File: config.mk
export PLATFORM = asap7
export DESIGN_NAME = display_source_scheduler
export DESIGN_NICKNAME = d
export VERILOG_FILES = /design/src/rtl/display_source_scheduler.sv
export SDC_FILE = /design/constraint.sdc
export NUM_CORES = 1
export LEC_CHECK = 0
export BUFFER_PORTS_ARGS = -buffer_cell BUFx4_ASAP7_75t_R
export CAP_MARGIN = 15
export CORE_MARGIN = 1
export CORE_UTILIZATION = 60
export CORNER = TC
export CTS_CLUSTER_SIZE = 14
export DETAILED_ROUTE_END_ITERATION = 7
export GPL_TIMING_DRIVEN = 0
export HOLD_SLACK_MARGIN = 10.0
export PLACE_DENSITY = 0.88
export SLEW_MARGIN = 30
export SYNTH_ARGS = -nofsm -noshare
export SYNTH_HDL_FRONTEND = slang
export SYNTH_SLANG_ARGS = --single-unit
File: constraint.sdc
# times in ps, capacitances in fF
create_clock -name clk -period 671 [get_ports clk]
set_clock_uncertainty 20 [all_clocks]
set_input_delay 33.55 -clock clk [delete_from_list [all_inputs] [get_ports clk]]
set_output_delay 33.55 -clock clk [all_outputs]
set_load 5 [all_outputs]
File: src/rtl/display_source_scheduler.sv
// Shares the seven-segment display subsystem among stopwatch, ADC readout and alarm.
// Arbitration is round-robin with a minimum dwell, and the alarm (src2) can optionally preempt.
module display_source_scheduler #(
  parameter int unsigned DWELL_CYCLES = 100_000_000,
  parameter bit          PREEMPT_EN   = 1'b1
) (
  input  logic        clk,
  input  logic        reset,
  input  logic [2:0]  req,
  input  logic [15:0] src0_digits,
  input  logic [15:0] src1_digits,
  input  logic [15:0] src2_digits,
  input  logic [11:0] src_dp,
  input  logic [2:0]  src_pulse,
  output logic [2:0]  grant,
  output logic [3:0]  sec_dig1,
  output logic [3:0]  sec_dig2,
  output logic [3:0]  min_dig1,
  output logic [3:0]  min_dig2,
  output logic [3:0]  decimal_point,
  output logic        triangle_en,
  output logic        switch_strobe
);

  localparam int unsigned CW = (DWELL_CYCLES > 1) ? $clog2(DWELL_CYCLES) : 1;
  localparam logic [CW-1:0] RELOAD = CW'(DWELL_CYCLES - 1);

  typedef enum logic {IDLE, OWN} state_t;

  state_t         state_q, state_d;
  logic [2:0]     grant_d;
  logic [1:0]     last_q, last_d;
  logic [CW-1:0]  cnt_q, cnt_d;
  logic           req2_q;
  logic [2:0]     others;
  logic           preempt;
  logic [15:0]    sel_digits;
  logic [3:0]     sel_dp;
  logic           sel_pulse;

  // First requester after 'last' in cyclic order 0 -> 1 -> 2 -> 0.
  function automatic logic [2:0] rr_pick(input logic [2:0] mask, input logic [1:0] last);
    logic [2:0] pick;
    pick = '0;
    case (last)
      2'd0:    pick = mask[1] ? 3'b010 : mask[2] ? 3'b100 : mask[0] ? 3'b001 : 3'b000;
      2'd1:    pick = mask[2] ? 3'b100 : mask[0] ? 3'b001 : mask[1] ? 3'b010 : 3'b000;
      default: pick = mask[0] ? 3'b001 : mask[1] ? 3'b010 : mask[2] ? 3'b100 : 3'b000;
    endcase
    return pick;
  endfunction

  function automatic logic [1:0] enc(input logic [2:0] g);
    return g[2] ? 2'd2 : g[1] ? 2'd1 : 2'd0;
  endfunction

  assign others  = req & ~grant;
  assign preempt = PREEMPT_EN && req[2] && !req2_q && !grant[2];

  always_comb begin
    state_d = state_q;
    grant_d = grant;
    last_d  = last_q;
    cnt_d   = cnt_q;
    unique case (state_q)
      IDLE: begin
        if (|req) begin
          grant_d = rr_pick(req, last_q);
          last_d  = enc(grant_d);
          cnt_d   = RELOAD;
          state_d = OWN;
        end
      end
      OWN: begin
        if (preempt) begin
          // last_q keeps the preempted owner so round-robin resumes after it
          grant_d = 3'b100;
          cnt_d   = RELOAD;
        end else if (!(|(req & grant))) begin
          if (|others) begin
            grant_d = rr_pick(others, last_q);
            last_d  = enc(grant_d);
            cnt_d   = RELOAD;
          end else begin
            grant_d = '0;
            cnt_d   = '0;
            state_d = IDLE;
          end
        end else if (cnt_q != '0) begin
          cnt_d = cnt_q - 1'b1;
        end else if ((|others) && !(PREEMPT_EN && grant[2])) begin
          grant_d = rr_pick(others, last_q);
          last_d  = enc(grant_d);
          cnt_d   = RELOAD;
        end else begin
          cnt_d = RELOAD;
        end
      end
    endcase
  end

  always_comb begin
    sel_digits = '0;
    sel_dp     = '0;
    sel_pulse  = 1'b0;
    case (grant)
      3'b001: begin sel_digits = src0_digits; sel_dp = src_dp[3:0];  sel_pulse = src_pulse[0]; end
      3'b010: begin sel_digits = src1_digits; sel_dp = src_dp[7:4];  sel_pulse = src_pulse[1]; end
      3'b100: begin sel_digits = src2_digits; sel_dp = src_dp[11:8]; sel_pulse = src_pulse[2]; end
      default: ;
    endcase
  end

  always_ff @(posedge clk or posedge reset) begin
    if (reset) begin
      state_q       <= IDLE;
      grant         <= '0;
      last_q        <= 2'd2;
      cnt_q         <= '0;
      req2_q        <= 1'b0;
      switch_strobe <= 1'b0;
      min_dig2      <= '0;
      min_dig1      <= '0;
      sec_dig2      <= '0;
      sec_dig1      <= '0;
      decimal_point <= '0;
      triangle_en   <= 1'b0;
    end else begin
      state_q       <= state_d;
      grant         <= grant_d;
      last_q        <= last_d;
      cnt_q         <= cnt_d;
      req2_q        <= req[2];
      switch_strobe <= (grant_d != grant);
      {min_dig2, min_dig1, sec_dig2, sec_dig1} <= sel_digits;
      decimal_point <= sel_dp;
      triangle_en   <= sel_pulse;
    end
  end

endmodule

Word-level counts from Yosys, hierarchy flattened
Cells that the tools add are included.
- memories kept: 0
- ROM bits: 0
- bits in registers: 56
- output and inout bits: 25
- latch bits: 0
- RAM bits: 0
- input bits: 68
- muxes and demuxes: 65
- add/sub/neg operators: 1
- reduce and logical (&&, ||, !) cells: 11
- bitwise logic cells: 4
- shifts and indexed selects: 0
- $mul: 0
- divide/modulo/power cells: 0
- equal/unequal tests: 10
- order comparisons: 0
- operators by type and width (cell ; number):
    27-bit 2-to-1 mux ; 5
    3-bit 2-to-1 mux ; 29
    27-bit case mux with 2 select lines ; 1
    16-bit case mux with 3 select lines ; 1
    27-bit nonzero test ; 1
    27-bit by 1-bit subtractor with 27-bit output (second input constant) ; 1
    2-bit 2-to-1 mux ; 13
    3-bit case mux with 2 select lines ; 3
    4-bit case mux with 3 select lines ; 1
    1-bit 2-to-1 mux ; 9
    3-bit OR reduction ; 3
    3-bit AND ; 2
    5-bit AND reduction ; 1
    2-bit != test (second input constant) ; 2
    2-bit case mux with 2 select lines ; 1
    3-bit by 1-bit == test with 1-bit output (second input constant) ; 1
    3-bit by 2-bit == test with 1-bit output (second input constant) ; 1
    3-bit == test (second input constant) ; 1
    1-bit logical AND ; 3
    3-bit by 1-bit != test with 1-bit output (second input constant) ; 1
    3-bit by 2-bit != test with 1-bit output (second input constant) ; 1
    3-bit != test ; 1
    3-bit != test (second input constant) ; 1
    3-bit NOT ; 1
    6 further kinds ; 7

Logic depth before layout (Yosys ltp)
- depth in word-level cells: 18
- mapped depth: 9
- depth with buffers taken out: 6

Worst setup path before layout
No wires, ideal clock.
- path kind: reg2reg
- start: reg cnt_q[11]
- end: reg cnt_q[25]
- clock period less this slack: 336.7 ps
- setup slack: 334.3 ps
- data required time: 642.9 ps
- cell stages (with the launch flop): 8
- setup time: 8.1 ps
- arrival: 308.5 ps
- cell sequence: DFFASRHQNx1 -> AND4x1 -> AND4x1 -> BUFx2 -> AND5x2 -> AND4x1 -> XNOR2x2 -> AND2x2
- cells in the longest elaborated chain, start to end: 5
- elaborated cells on any way between the ends: 6
- those cells by class: add/sub: 1; mux: 4; reduce/logical: 1
- RTL lines (element ; RTL line ; RTL):
    from (decl) ; 33 ; logic [CW-1:0] cnt_q, cnt_d;
    from (signal assigned) ; 132 ; cnt_q <= cnt_d;
    27-bit by 1-bit subtractor with 27-bit output / 27-bit nonzero test (equally long branches) ; 90, 89 ;
    27-bit 2-to-1 mux (*) ; 89 ; end else if (cnt_q != '0) begin
    27-bit 2-to-1 mux (*) ; 79 ; end else if (!(|(req & grant))) begin
    27-bit 2-to-1 mux (*) ; 75 ; if (preempt) begin
    27-bit case mux with 2 select lines (*) ; 65 ; unique case (state_q)
Mark *: on every way between the ends. The rest lies on a longest branch, timed or not.
A chain may end at the register's enable or synchronous reset.

Worst setup path in the final report
- start: reg cnt_q[0]
- end: reg switch_strobe
- cells in the longest elaborated chain, start to end: 6
- RTL lines (element ; RTL line ; RTL):
    27-bit nonzero test ; 89 ;
    3-bit 2-to-1 mux ; 89 ;
    3-bit 2-to-1 mux ; 79 ;
    3-bit 2-to-1 mux ; 75 ;
    3-bit case mux with 2 select lines ; 65 ;
    3-bit != test ; 134 ; switch_strobe <= (grant_d != grant);
    to (signal assigned) ; 134 ;
    to (decl) ; 22 ; output logic switch_strobe
Every way passes these cells.

==> metrics.md <==
| Metric | Value |
|---|---|
| Worst IR Drop VDD | around 2.5 mV |
| Total Routing Usage GR | 15.2% |
| Setup tns final | 0 ps |
| Post-Route WL | about 1700 um |
| Simple-Gate Fraction of Synth Area | between 10% and 20% |
| # IOs | 93 |
| Initial core utilization | a little over three fifths |
| Routed M4 length | approximately 250 um |
| Crit-path cells | AND3x1 -> BUFx2 -> AND2x2 -> AND4x1 -> OA31x2 -> AND3x1 -> OR4x1 |
| Cells on Worst Hold Path | 4 |
| Post-DP HPWL | between 800 and 900 um |
| Worst Path Required | 694 ps |
| RD Place Congestion | approximately 0.57 |
| Crit share post-route | a little under three fifths |
| Layout Nets | approximately 680 |
| Compound-gate portion of the synthesized area | a little under a third |
| Die width | about 11 um |
| Die Ht | 11.2 um |
| Hold_buf cts | 95 |
| WHS Endpoint | sec_dig1[1] |
| Maximum clock path buffer count | 2 |
| Worst setup SP type | flip-flop |
| Mapped Cells | roughly 360 |
| Worst Path Class, Setup | reg -> reg |
| ANT cells | 0 |
| Remaining Overflow, GRT | 0 |
| Worst-path clk slew | about 55 ps |
| CTS root buf | BUFx2 |
| Final Hold Viols | 0 |
| DRT antenna net count | 0 |
| Setup Buffers After CTS | 0 |
| Worst r2r dst | switch_strobe |
| Ys Warns | 1 |
| Slew at the pin closest to its max-slew limit | 104 ps |
| FFs w/ async S/R, synth | 100% |
| TritonCTS clock tree | done |
| CTS sink cnt | 56 |
| First-pass GRT wire length | around 2400 um |
| Vias per cell | around 7.4 |
| CP max stage cell | DFFASRHQNx1 |
| Biggest area consumer among synthesized cells | DFFASRHQNx1 |
| Post-layout util | 89.7% |
| XOR/XNOR Fraction of Synth Area | under 10% |
| Post-Place Cell Area | ~65 um^2 |
| Combinational family with the most area after synthesis | compound AO/OA/AOI/OAI gates |
| CORE AREA | just over 80 um^2 |
| Maximum fanout along the worst path | 9 |
| Die area | 126 um^2 |
| Fill cells | approximately 280 |
| R2r setup slk | just under 300 ps |
| Relative slew margins | about two thirds |
| Syn avg cell area | 0.144 um^2 |
| #FFs+latches synth | 56 |
| Final Instance Area | ~73 um^2 |
| DRC | 0 |
| DR iter-0 viols | 158 |
| Share of cells above drive strength 1 | between 40% and 50% |
| PortBufs | 92 |
| Worst reg2reg path depth | 7 |
| CP max stage delay | a little under 90 ps |
| Routed wl M3 | 876 um |
| Synth top area cells | DFFASRHQNx1 (41%), AO22x1 (11%), AO21x1 (4.3%) |
| WP data arrival | 400 ps |
| Area delta synth->final | 43.2% |
| M2 WL | about 440 um |
| Post-CTS sizing | 0 |
| Post-synthesis cell area | between 50 and 60 um^2 |
| Cts bufs inserted | 5 |
| Cell Pwr Density | between 7000 and 8000 nW/um^2 |
| Vias in the first global route | ~4,600 |
| Seq/Total Area, Yosys | 41.4% |
| Endpoints failing setup | 0 |
| Largest net degree at the start of global routing | 24 |
| Post-synthesis adder-cell area fraction | 0% |
| Most used DFF post-synth | DFFASRHQNx1 |
| Routed wire per std cell | 2.46 um |
| DR pass1 iterations | 4 |
| Num rows | 33 |
| Post-synth top area share | between 40% and 50% |
| Most frequent cells in the layout | BUFx2 (130), BUFx4 (92), DFFASRHQNx1 (56), TIEHIx1 (56), AO22x1 (43) |
| RR Startpoint | cnt_q[0] |
| Tightest Hold Check Type | in -> reg |
| Tmin final | between 300 and 400 ps |
| CP Capture Type | flip-flop |
| Skew-Pair Late Insertion Delay | slightly above 60 ps |
| Final Max Slew Viols | 0 |
| Total number of vias | approximately 5,000 |
| H-tree levels | 2 |
| Hold_sp | src1_digits[1] |
| Max-Cap Viols | 0 |
| Cell repeated most along the worst path | AND3x1 |
| Commonest non-fill, non-tap cell in the layout | BUFx2 |
| Status | finished clean |
| RSZ-0062 raised after global routing | false |
| Netlist cell types | 34 |
| Max Freq | 2660 MHz |
| Leak | ~55 nW |
-- final cells by class --
| cell class | count | area, um^2 | area share (%) |
|---|---|---|---|
| multi-input combinational | 232 | 26.1 | 35.6 |
| clock buffer | 5 | 0.365 | 0.497 |
| sequential | 56 | 21.2 | 28.9 |
| tap | 66 | 1.92 | 2.62 |
| inverter | 40 | 1.76 | 2.40 |
| tie | 56 | 2.45 | 3.34 |
| clock inverter | 1 | 0.0729 | 0.0993 |
| timing repair buffer | 197 | 17.4 | 23.7 |
| buffer | 26 | 2.07 | 2.82 |
-- sequential cells by signal, indices dropped and copies added, names as in the netlist --
name           count
cnt_q             27
decimal_point      4
min_dig1           4
min_dig2           4
sec_dig1           4
sec_dig2           4
grant              3
last_q             2
req2_q             1
state_q            1
switch_strobe      1
triangle_en        1
-- critical path: cells and delay by family, from the launching register on --
| family | cells | cell delay, ps |
|---|---|---|
| buffers and inverters | 1 | 33 |
| DFF | 1 | 89 |
| and+or+nand+nor | 5 | 175 |
| AOI/OAI and AO/OA | 1 | 40 |
-- cell usage after synthesis, drive strengths merged (2+ instances only) --
library cell and number:
BUF 26, AND4 11, AO21 26, XOR2 2, XNOR2 7, OR3 5
OR4 5, AND5 5, NAND3 4, OA21 9, NOR2 7, DFFASRHQN 56
OA211 5, OR2 5, AND3 16, AND2 19, NAND2 15, AOI22 15
AOI21 8, INV 40, OAI21 18, AO22 43
-- how the worst max path moves through the flow --
stage / cells past startpoint / endpoint / from
finish: 7 / switch_strobe / cnt_q[0]
global route: 7 / switch_strobe / cnt_q[0]
CTS: 7 / switch_strobe / cnt_q[0]
detailed placement: 7 / cnt_q[25] / cnt_q[0]
global placement: 7 / cnt_q[25] / cnt_q[0]
floorplan: 7 / cnt_q[25] / cnt_q[11]
-- cell families after synthesis --
kind of cell    after synthesis
buf+inv                      66
compound gates              131
flops                        56
xor+xnor                      9
other cells                   1
simple gates                 92
-- layer usage --
| layer | part of all wire [%] | GRT usage, % |
|---|---|---|
| M2 | 26 | 31.1 |
| M3 | 52 | 34.3 |
| M4 | 15 | 3.10 |
| M5 | 6.2 | 5.36 |
| M6 | 0 | 0 |
| M7 | 0 | 0 |
-- power by group --
group          switching [mW]  leakage, nW  total, mW  internal [mW]
Clock                  0.0306        0.418     0.0390        0.00838
Combinational           0.190         45.3      0.359          0.169
Sequential             0.0326         9.47      0.169          0.137
-- per-stage QoR --
stage                     hold WS (ps)  setup slack, ps  cells  power [mW]
after floorplan                   3.17              334    410       0.408
after global placement            27.5              321    568       0.470
after detailed placement          27.8              320    570       0.476
after CTS                         10.0              310    671       0.543
after global routing              8.61              290    679       0.580
final                             8.77              294    679       0.567
Note: power is estimated with default switching activity, not from simulation.
